**src/rtl/button_conditioner.sv**
```systemverilog
// Multi-channel pushbutton conditioner: sample/slow tick enables, 2-flop sync, debounce, press/release pulses.
// Optional auto-repeat on held buttons when AUTOREPEAT_EN is defined.
module button_conditioner #(
  parameter int CLK_HZ         = 100000000,
  parameter int SAMPLE_HZ      = 1200,
  parameter int SLOW_HZ        = 15,
  parameter int N_CH           = 4,
  parameter int STABLE_SAMPLES = 4,
  parameter int ACTIVE_LOW     = 1,
  parameter int HOLD_SAMPLES   = 600
) (
  input  logic            CLKnexys,
  input  logic            RSTn,
  input  logic [N_CH-1:0] btn_raw,
  output logic [N_CH-1:0] btn_level,
  output logic [N_CH-1:0] btn_press,
  output logic [N_CH-1:0] btn_release,
  output logic            tick_sample,
  output logic            tick_slow
);

  localparam int DIV_S = CLK_HZ / SAMPLE_HZ;
  localparam int DIV_L = SAMPLE_HZ / SLOW_HZ;
  localparam int SW    = $clog2(DIV_S);
  localparam int LW    = $clog2(DIV_L);
  localparam int CW    = $clog2(STABLE_SAMPLES) + 1;

  localparam logic [SW-1:0] SAMP_MAX = SW'(DIV_S - 1);
  localparam logic [LW-1:0] SLOW_MAX = LW'(DIV_L - 1);
  localparam logic [CW-1:0] CNT_MAX  = CW'(STABLE_SAMPLES - 1);

  logic [SW-1:0]   samp_cnt_q, samp_cnt_d;
  logic [LW-1:0]   slow_cnt_q, slow_cnt_d;
  logic [N_CH-1:0] sync1_q, sync1_d;
  logic [N_CH-1:0] sync2_q;
  logic [N_CH-1:0] level_q, level_d;
  logic [N_CH-1:0] press_q, press_d;
  logic [N_CH-1:0] release_q, release_d;
  logic [CW-1:0]   cnt_q [N_CH];
  logic [CW-1:0]   cnt_d [N_CH];

  assign tick_sample = (samp_cnt_q == SAMP_MAX);
  assign tick_slow   = tick_sample && (slow_cnt_q == SLOW_MAX);

  assign btn_level   = level_q;
  assign btn_press   = press_q;
  assign btn_release = release_q;

  always_comb begin
    samp_cnt_d = tick_sample ? '0 : samp_cnt_q + SW'(1);
    slow_cnt_d = slow_cnt_q;
    if (tick_sample) begin
      slow_cnt_d = (slow_cnt_q == SLOW_MAX) ? '0 : slow_cnt_q + LW'(1);
    end
    // Polarity is corrected ahead of the first flop so sync2_q = 1 always means pressed.
    sync1_d = (ACTIVE_LOW != 0) ? ~btn_raw : btn_raw;
  end

`ifdef AUTOREPEAT_EN
  localparam int HW = $clog2(HOLD_SAMPLES + 1);
  localparam logic [HW-1:0] HOLD_MAX = HW'(HOLD_SAMPLES);

  logic [HW-1:0] hold_q [N_CH];
  logic [HW-1:0] hold_d [N_CH];
`endif

  always_comb begin
    level_d   = level_q;
    press_d   = '0;
    release_d = '0;
    for (int i = 0; i < N_CH; i++) begin
      cnt_d[i] = cnt_q[i];
      if (tick_sample) begin
        if (sync2_q[i] == level_q[i]) begin
          cnt_d[i] = '0;
        end else if (cnt_q[i] == CNT_MAX) begin
          level_d[i]   = ~level_q[i];
          cnt_d[i]     = '0;
          press_d[i]   = ~level_q[i];
          release_d[i] = level_q[i];
        end else begin
          cnt_d[i] = cnt_q[i] + CW'(1);
        end
      end
    end
`ifdef AUTOREPEAT_EN
    for (int i = 0; i < N_CH; i++) begin
      hold_d[i] = hold_q[i];
      if (!level_q[i]) begin
        hold_d[i] = '0;
      end else if (tick_sample && (hold_q[i] != HOLD_MAX)) begin
        hold_d[i] = hold_q[i] + HW'(1);
      end
      // A repeat is suppressed on the edge where the level falls so press and release never overlap.
      if (tick_slow && (hold_q[i] == HOLD_MAX) && level_d[i]) begin
        press_d[i] = 1'b1;
      end
    end
`endif
  end

  always_ff @(posedge CLKnexys or negedge RSTn) begin
    if (!RSTn) begin
      samp_cnt_q <= '0;
      slow_cnt_q <= '0;
      sync1_q    <= '0;
      sync2_q    <= '0;
      level_q    <= '0;
      press_q    <= '0;
      release_q  <= '0;
      for (int i = 0; i < N_CH; i++) begin
        cnt_q[i] <= '0;
      end
    end else begin
      samp_cnt_q <= samp_cnt_d;
      slow_cnt_q <= slow_cnt_d;
      sync1_q    <= sync1_d;
      sync2_q    <= sync1_q;
      level_q    <= level_d;
      press_q    <= press_d;
      release_q  <= release_d;
      for (int i = 0; i < N_CH; i++) begin
        cnt_q[i] <= cnt_d[i];
      end
    end
  end

`ifdef AUTOREPEAT_EN
  always_ff @(posedge CLKnexys or negedge RSTn) begin
    if (!RSTn) begin
      for (int i = 0; i < N_CH; i++) begin
        hold_q[i] <= '0;
      end
    end else begin
      for (int i = 0; i < N_CH; i++) begin
        hold_q[i] <= hold_d[i];
      end
    end
  end
`endif

endmodule

```
**config.mk**
```make
export PLATFORM = ihp-sg13g2
export DESIGN_NAME = button_conditioner
export DESIGN_NICKNAME = d
export VERILOG_FILES = /design/src/rtl/button_conditioner.sv
export SDC_FILE = /design/constraint.sdc
export NUM_CORES = 1
export LEC_CHECK = 0
export BUFFER_PORTS_ARGS = -buffer_cell sg13g2_buf_2
export CAP_MARGIN = 20
export CORE_ASPECT_RATIO = 1.2
export CORE_MARGIN = 25
export CORE_UTILIZATION = 50
export CTS_CLUSTER_DIAMETER = 30
export CTS_CLUSTER_SIZE = 6
export DETAILED_ROUTE_END_ITERATION = 6
export PLACE_DENSITY_LB_ADDON = 0.25
export SLEW_MARGIN = 0
export SYNTH_ARGS = -nofsm -noshare
export SYNTH_HDL_FRONTEND = slang
export SYNTH_SLANG_ARGS = --single-unit
```
**constraint.sdc**
```tcl
create_clock -name CLKnexys -period 1.7 [get_ports CLKnexys]
set_input_delay 0.255 -clock CLKnexys [delete_from_list [all_inputs] [get_ports CLKnexys]]
set_output_delay 0.255 -clock CLKnexys [all_outputs]
set_load 0.02 [all_outputs]
```
==> results.md, run 1 <==
- Status: completed
- Design Area, Final: 4870 sq um
- Fin crit share: 93.2%
- Core area: 8770 sq um
- Worst-Skew Late Latency: 0.24 ns
- Area occupied by multi-input gates: 1580 sq um
- Top Ports: 20
- Hold_sp: btn_raw[2]
- HPWL Detailed: 4.56 mm
- Final ANT Viol Nets: 0
- Pin count of the biggest net entering global routing: 9
- Synthesized cell area: 4490 sq um
- Slew headroom: 85.7%
- Arrival @ worst endpoint: 1.33 ns
- Maximum buffer depth of the clock tree: 2
- Chip Height: 154 um
- Share of layout cells above drive strength 1: 15.8%
- Worst EP required: 1.44 ns
- Power density cells: 464 nW/um^2
- TritonCTS clock tree: built
- Worst flop-to-flop path startpoint: samp_cnt_q[1]$_DFF_PN0_
- Total Routed Length: 6.21 mm
- Reg2Reg Setup Slack: 0.25 ns
- Most frequent cells in the layout: dfrbpq_1, buf_2, buf_1, inv_1, xnor2_1
- CTS Sinks: 56
- Share of the synthesized area in the top cell type: 61.1%
- FF+latch count, synth: 56
- Leakage: 262 nW
- Die width: 136 um
- Fin. Hold Viols: 0
- Sequential share of the synthesized area: 61.1%
- Unique masters post-synth: 32
- Synth top area cells: dfrbpq_1, xnor2_1, xor2_1
- Nets@finish: 268
- Cells on worst reg2reg path: 5
- CP max FO: 5
- Reg clk slew, reported paths: 0.05 ns
- Drt wl/cell: 23.9 um
- Clock root cell: buf_4
- Ant. Diodes: 0
- Synth area leader: dfrbpq_1
- RSZ-0062 raised after global routing: no
- Fill count: 484
- Die Footprint: 21000 sq um
- FMAX: 631 MHz
- Synth Flop Type: dfrbpq_1
- DRT iter0 DRCs: 86
- DR pass1 iterations: 4
- Critical Path Source Type: register
- Mapped Cells: 219
- Setup violations, final: 0
- Commonest non-fill, non-tap cell in the layout: dfrbpq_1
- Worst-Margin Slew: 0.358 ns
- Vias: 1628
- Worst hold slack: 0.119 ns
- Max rail drop VDD: 0.00295 V
- Vias in the first global route: 1633
- Postcts setup bufs: 0
- Worst setup EP type: output pin
- Via density: 6.26
- Core Rows: 27
- Hold Crit Class: in -> reg
- Endpoint, Worst Hold: sync1_q[2]$_DFF_PN0_
- Starting Density: 51.2%
- Syn nets: 225
- PortBufs: 19
- Reg2reg end: btn_level[2]$_DFFE_PN0P_
- Syn Area/Cell: 20.5 sq um
- Final setup TNS: 0 ns
- Warnings, synthesis: 1
- N_taps: 0
- Final min period: 1.58 ns
- GRT Util Overall: 4.30%
- Worst setup path class: reg -> out
- Clock H-tree levels: 3
- First-pass GRT wire length: 9.95 mm
- Drc violations: 0
- Final Max Slew Viols: 0
- Initial antenna violation count: 0
- Gr ovfl total: 0
- Max-cap violation count: 0
- Placed inst area: 4740 sq um
- Hold depth: 2
- Cts repair resizes: 0
- Register Area: 2740 sq um
- Max-fanout violation count: 0
- Area growth syn-to-layout: 8.53%
- RePlAce Congestion: 0.457
- CTS buffer count: 9
- Clock skew: 0.00390 ns
- Cts hold-fix bufs: 0
[sequential cells by signal (all words and copies together), names as in the netlist]
signal       cells
samp_cnt_q      17
slow_cnt_q       7
sync1_q          4
sync2_q          4
btn_level        4
btn_press        4
btn_release      4
cnt_q           12
[cells in the mapped netlist (3+ instances only)]
cell      number
inv_1         17
nor2b_1       11
mux2_2         4
nor2_1         7
nor3_1         6
nor4_1         9
o21ai_1        6
dfrbpq_1      56
nand2b_1       8
and3_1         4
buf_1          5
nand4_1        8
nand3_1       12
xor2_1        10
and2_1         4
xnor2_1       13
and4_1         3
mux2_1         5
nand2_1       11
or4_1          4
a21oi_1        3
a21oi_2        3
[worst max path at each step]
| stage | depth (start not counted) | endpoint | start |
|---|---|---|---|
| 6_report | 5 | tick_slow | samp_cnt_q[1]$_DFF_PN0_ |
| 4_1_cts | 5 | tick_slow | samp_cnt_q[1]$_DFF_PN0_ |
| 3_3_place_gp | 5 | btn_level[0]$_DFFE_PN0P_ | samp_cnt_q[1]$_DFF_PN0_ |
| 3_5_place_dp | 5 | btn_level[2]$_DFFE_PN0P_ | samp_cnt_q[1]$_DFF_PN0_ |
| 5_1_grt | 5 | tick_slow | samp_cnt_q[1]$_DFF_PN0_ |
| 2_1_floorplan | 5 | tick_sample | samp_cnt_q[1]$_DFF_PN0_ |
[power by group]
part | total [mW] | switching, mW | internal, mW
logic | 0.0359 | 0.0234 | 0.0124
clock network | 0.454 | 0.258 | 0.195
registers | 1.77 | 0.00368 | 1.77
[metal layers]
metal   vias up  track usage, %  wire length, um
Metal1      885               -                -
Metal2      714            11.7             3650
Metal3       26            6.08             2450
Metal4        3               0               89
Metal5        -               0               17
[logic make-up after synthesis]
logic type	synth area share [%]
buffers and inverters	3.64
AO/OA/AOI/OAI	3.31
AND/OR/NAND/NOR	20.7
flip-flops	61.1
XOR/XNOR	7.44
multiplexers	3.80
[critical path, stage by stage (launching register included)]
cell and delay, ns:
dfrbpq_1 0.22, or4_1 0.24, or4_2 0.29, nor2_1 0.10
and3_1 0.14, buf_2 0.10
[layout make-up]
type	count	area share, %
inverters	18	2.12
clock buffers	9	2.68
multi-input cells	139	32.5
repair buffers	38	6.41
flip-flops and latches	56	56.3
[through the flow]
step	power (mW)	std cells	util, %	setup slack, ns
global placement	1.83	251	54.0	0.287
finish	2.26	260	55.5	0.116
floorplan	1.81	219	-	0.329
detailed placement	1.83	251	54.0	0.253
global route	2.32	260	55.5	0.0141
CTS	2.28	260	55.5	0.0909
Note: power is estimated with default switching activity, not from simulation.
==> inputs of run 2 (changes only) <==
--- a/config.mk
+++ b/config.mk
@@ -5,14 +5,16 @@
 export SDC_FILE = /design/constraint.sdc
 export NUM_CORES = 1
 export LEC_CHECK = 0
-export BUFFER_PORTS_ARGS = -buffer_cell sg13g2_buf_2
 export CAP_MARGIN = 20
+export CELL_PAD_IN_SITES_DETAIL_PLACEMENT = 0
+export CELL_PAD_IN_SITES_GLOBAL_PLACEMENT = 1
 export CORE_ASPECT_RATIO = 1.2
 export CORE_MARGIN = 25
 export CORE_UTILIZATION = 50
 export CTS_CLUSTER_DIAMETER = 30
 export CTS_CLUSTER_SIZE = 6
 export DETAILED_ROUTE_END_ITERATION = 6
+export DONT_BUFFER_PORTS = 1
 export PLACE_DENSITY_LB_ADDON = 0.25
 export SLEW_MARGIN = 0
 export SYNTH_ARGS = -nofsm -noshare
==> run 2 against run 1 <==
  * Wire length down 0.64%
  * Power down 1.2%
  * Critical path depth down 1
  * Sequential power about the same
  * Sequential cell count unchanged
  * Highest routed layer is now Metal4
==> results.md, run 2 (synthesis results as in run 1) <==
- Die Footprint: 21000 sq um
- Fin. Hold Viols: 0
- Clock skew: 0.00590 ns
- Drt wl/cell: 26.8 um
- Pin count of the biggest net entering global routing: 57
- TritonCTS clock tree: built
- HPWL Detailed: 4.41 mm
- N_taps: 0
- GRT Util Overall: 4.36%
- Worst-Margin Slew: 0.402 ns
- Starting Density: 51.2%
- PortBufs: 0
- Top Ports: 20
- RSZ-0062 raised after global routing: no
- Commonest non-fill, non-tap cell in the layout: dfrbpq_1
- DP Cell Count: 221
- Vias in the first global route: 1553
- Power density cells: 484 nW/um^2
- Via density: 6.61
- Final setup TNS: 0 ns
- Hold Crit Class: in -> reg
- Most frequent cells in the layout: dfrbpq_1, inv_1, xnor2_1, nand3_1
- Max rail drop VDD: 0.00289 V
- Die width: 136 um
- Reg with most FFs: samp_cnt_q
- Clock H-tree levels: 3
- Core area: 8770 sq um
- Initial antenna violation count: 0
- DRT iter0 DRCs: 102
- Chip Height: 154 um
- Slew headroom: 84.0%
- Fin crit share: 92.6%
- Final Max Slew Viols: 0
- Final min period: 1.57 ns
- CP max FO: 7
- Design Area, Final: 4620 sq um
- DR pass1 iterations: 4
- Critical Path Source Type: register
- Vias: 1521
- Max-cap violation count: 0
- Reg clk slew, reported paths: 0.05 ns
- Share of layout cells above drive strength 1: 10.0%
- CTS buffer count: 9
- Nets@finish: 238
- Cts hold-fix bufs: 0
- Maximum buffer depth of the clock tree: 2
- RePlAce Congestion: 0.470
- Status: completed
- FMAX: 635 MHz
- Placed inst area: 4490 sq um
- Setup violations, final: 0
- Worst EP required: 1.44 ns
- Total Routed Length: 6.17 mm
- Regs by FF count: samp_cnt_q (17), cnt_q (12), slow_cnt_q (7)
- Fill count: 462
- First-pass GRT wire length: 9.98 mm
- Final ANT Viol Nets: 0
- Worst setup path class: reg -> out
- Gr ovfl total: 0
- Number of flip-flops in the largest register: 17
- Worst setup EP type: output pin
- Drc violations: 0
- Core Rows: 27
- Max-fanout violation count: 0
- CTS Sinks: 56
- Worst hold slack: 0.0654 ns
- Area growth syn-to-layout: 2.91%
- Worst-Skew Late Latency: 0.24 ns
- Final cell count without fillers: 230
- Leakage: 281 nW
- Ant. Diodes: 0
- Clock root cell: buf_4
- Arrival @ worst endpoint: 1.32 ns
[run 2: area by class of cell]
type                            count  area (sq um)  share of cell area (%)
Clock buffer                        9           131                    2.83
Multi-Input combinational cell    139          1580                    34.2
Inverter                           18           103                    2.24
Timing Repair Buffer                8          59.9                    1.30
Sequential cell                    56          2740                    59.4
[run 2: worst paths after layout]
check | endpoint | slack [ns] | from | cells past startpoint
min in group asynchronous | samp_cnt_q[14]$_DFF_PN0_ | 0.12 | RSTn | 0
min | sync1_q[2]$_DFF_PN0_ | 0.07 | btn_raw[2] | 1
max in group asynchronous | btn_level[1]$_DFFE_PN0P_ | 1.54 | RSTn | 0
max | tick_slow | 0.13 | samp_cnt_q[1]$_DFF_PN0_ | 4
max reg2reg | btn_level[2]$_DFFE_PN0P_ | 0.28 | samp_cnt_q[1]$_DFF_PN0_ | 5
min reg2reg | sync2_q[2]$_DFF_PN0_ | 0.20 | sync1_q[2]$_DFF_PN0_ | 0
[run 2: metal layers]
metal   routed length [um]  up-vias  track usage (%)  share of wire (%)
Metal5                   0        -                0                  0
Metal4                 136        0            0.151                2.2
Metal2                3570      672             11.5                 58
Metal3                2460       29             6.34                 40
Metal1                   -      820                -                  -
[run 2: what timing repair did]
item	4_1_cts	5_1_grt
endpoints found under the setup margin	0	1
setup buffers	0	0
resized for setup	0	1
[run 2: metrics by stage]
stage,setup WS (ns),power [mW],util (%)
detailed placement,0.255,1.81,51.2
finish,0.126,2.23,52.7
CTS,0.0489,2.25,52.7
floorplan,0.329,1.81,-
global placement,0.294,1.81,51.2
global route,0.0281,2.30,52.7
[run 2: critical path, cell delays in order, from the launching register on]
cell	delay (ns)
dfrbpq_1	0.22
or4_1	0.24
or4_2	0.28
nor2_1	0.13
and3_2	0.21
[run 2: where the power goes]
group | switching (mW) | internal, mW
clock | 0.253 | 0.195
combinational | 0.00588 | 0.00586
sequential | 0.00353 | 1.77
total | 0.263 | 1.97
==> inputs of run 3 (changes only) <==
--- a/config.mk
+++ b/config.mk
@@ -6,8 +6,6 @@
 export NUM_CORES = 1
 export LEC_CHECK = 0
 export CAP_MARGIN = 20
-export CELL_PAD_IN_SITES_DETAIL_PLACEMENT = 0
-export CELL_PAD_IN_SITES_GLOBAL_PLACEMENT = 1
 export CORE_ASPECT_RATIO = 1.2
 export CORE_MARGIN = 25
 export CORE_UTILIZATION = 50
@@ -16,6 +14,7 @@
 export DETAILED_ROUTE_END_ITERATION = 6
 export DONT_BUFFER_PORTS = 1
 export PLACE_DENSITY_LB_ADDON = 0.25
+export REMOVE_ABC_BUFFERS = 1
 export SLEW_MARGIN = 0
 export SYNTH_ARGS = -nofsm -noshare
 export SYNTH_HDL_FRONTEND = slang
==> run 3 against run 2 <==
  * Sequential share of layout area stayed put
  * Register-to-register slack hardly changed
  * Wire length is 6.3% lower
  * First-iteration DRC count is 2.9% higher
  * Cell area stayed put
==> results.md, run 3 (synthesis results as in run 1) <==
- Nets@finish: 238
- Core area: 8770 sq um
- Initial antenna violation count: 0
- Ant. Diodes: 0
- Reg2Reg Setup Slack: 0.28 ns
- Hold depth: 1
- Reg with most FFs: samp_cnt_q
- Wire length on Metal4: 15 um
- Reg2reg end: btn_level[2]$_DFFE_PN0P_
- Power density cells: 485 nW/um^2
- Placed inst area: 4490 sq um
- CP Buf/Inv Count: 0
- Setup violations, final: 0
- Worst flop-to-flop path startpoint: samp_cnt_q[1]$_DFF_PN0_
- DR pass1 iterations: 4
- CP max stage cell: or4_2
- Final Max Slew Viols: 0
- TritonCTS clock tree: built
- RSZ-0062 raised after global routing: no
- Area occupied by multi-input gates: 1580 sq um
- Fill count: 464
- Pin count of the biggest net entering global routing: 57
- Hold_sp: btn_raw[2]
- GRT Metal2 Usage: 11.4%
- Total Routed Length: 5.78 mm
- Leakage: 282 nW
- Number of flip-flops in the largest register: 17
- CTS Sinks: 56
- Chip Height: 154 um
- Commonest non-fill, non-tap cell in the layout: dfrbpq_1
- Share of layout cells above drive strength 1: 9.57%
- Core Rows: 27
- Clock root cell: buf_4
- Worst setup path class: reg -> out
- Critical Path Source Type: register
- N_taps: 0
- Worst EP required: 1.44 ns
- CP max FO: 5
- Die width: 136 um
- Top Ports: 20
- Worst-Skew Late Latency: 0.24 ns
- Most frequent cells in the layout: dfrbpq_1, inv_1, xnor2_1, nand3_1
- Fin crit share: 91.2%
- Slack of the critical path: 0.149 ns
- DP Cell Count: 221
- Maximum buffer depth of the clock tree: 2
- Vias in the first global route: 1590
- Routing usage on Metal4: 0%
- Cts repair resizes: 0
- Vias: 1494
- Worst hold slack: 0.0632 ns
- Max rail drop VDD: 0.00264 V
- Metal3 WL post-DR: 2.44 mm
- Metal3 Track Usage GR: 5.99%
- HPWL Detailed: 4.03 mm
- Design Area, Final: 4620 sq um
- Die Footprint: 21000 sq um
- Regs by FF count: samp_cnt_q (17), cnt_q (12), slow_cnt_q (7)
- Arrival @ worst endpoint: 1.30 ns
- Final setup TNS: 0 ns
- Area growth syn-to-layout: 2.91%
- Metal2 WL: 3.32 mm
- Gr ovfl total: 0
- Slew headroom: 86.2%
- Largest stage delay on the critical path: 0.28 ns
- FMAX: 645 MHz
- Register Area: 2740 sq um
- RePlAce Congestion: 0.451
- Cells on worst reg2reg path: 5
- GRT Util Overall: 4.21%
- GRT Max-Usage Layer: Metal2
- Max-cap violation count: 0
- Delay-heaviest family, CP: simple AND/OR/NAND/NOR gates
- Max-fanout violation count: 0
- Via density: 6.50
- Final cell count without fillers: 230
- Final ANT Viol Nets: 0
- CTS buffer count: 9
- Reg clk slew, reported paths: 0.05 ns
- DRT iter0 DRCs: 105
- Total power draw: 2.24 mW
- Fin. Hold Viols: 0
- Fin util: 52.7%
- Worst slack at placement: 0.288 ns
- PortBufs: 0
- First-pass GRT wire length: 9.64 mm
- Crit-path cells: or4_1 > or4_2 > nor2_1 > and3_1
- Final min period: 1.55 ns
- Drc violations: 0
- Clock skew: 0.00303 ns
- Drt wl/cell: 25.1 um
- Worst-Margin Slew: 0.345 ns
- Endpoint, Worst Hold: sync1_q[2]$_DFF_PN0_
- Status: completed
- Clock H-tree levels: 3
- Worst setup EP type: output pin
- Hold Crit Class: in -> reg
- Starting Density: 51.2%
-- run 3: cell types whose count changed in the layout (fill, tap and decap cells not counted) --
cell and delta:
and3_1 +1, and3_2 -1
-- run 3: layer usage --
metal   vias up  part of all wire, %
Metal5        -                    0
Metal4        0                 0.26
Metal3        4                   42
Metal2      673                   57
Metal1      817                    -
-- run 3: layout make-up --
| cell class | count | area share [%] |
|---|---|---|
| multi-input combinational | 139 | 34.2 |
| inverter | 18 | 2.24 |
| timing repair buffer | 8 | 1.30 |
| clock buffer | 9 | 2.83 |
| sequential | 56 | 59.4 |
-- run 3: worst max path at each step --
stage,cells past startpoint,to,start,slack [ns]
2_1_floorplan,5,cnt_q[0]$_DFFE_PN0P_,samp_cnt_q[1]$_DFF_PN0_,0.30
3_3_place_gp,5,btn_level[3]$_DFFE_PN0P_,samp_cnt_q[1]$_DFF_PN0_,0.29
4_1_cts,5,tick_sample,samp_cnt_q[1]$_DFF_PN0_,0.08
3_5_place_dp,5,btn_level[2]$_DFFE_PN0P_,samp_cnt_q[1]$_DFF_PN0_,0.29
5_1_grt,5,tick_sample,samp_cnt_q[4]$_DFF_PN0_,0.03
6_report,4,tick_slow,samp_cnt_q[1]$_DFF_PN0_,0.15
-- run 3: power breakdown --
part	internal [mW]	switching (mW)	total, mW
Sequential	1.77	0.00349	1.77
Combinational	0.00585	0.00568	0.0115
Clock	0.195	0.263	0.458
-- run 3: worst register-to-register path: stages, from the launching register on --
cell and delay (ns):
dfrbpq_1 0.22, or4_1 0.24, or4_2 0.28, buf_1 0.17
or4_1 0.25, mux2_1 0.14
-- run 3: timing repair --
action | 4_1_cts | 5_1_grt
setup buffers | 0 | 0
endpoints found under the setup margin | 0 | 1
hold buffers | 0 | 0
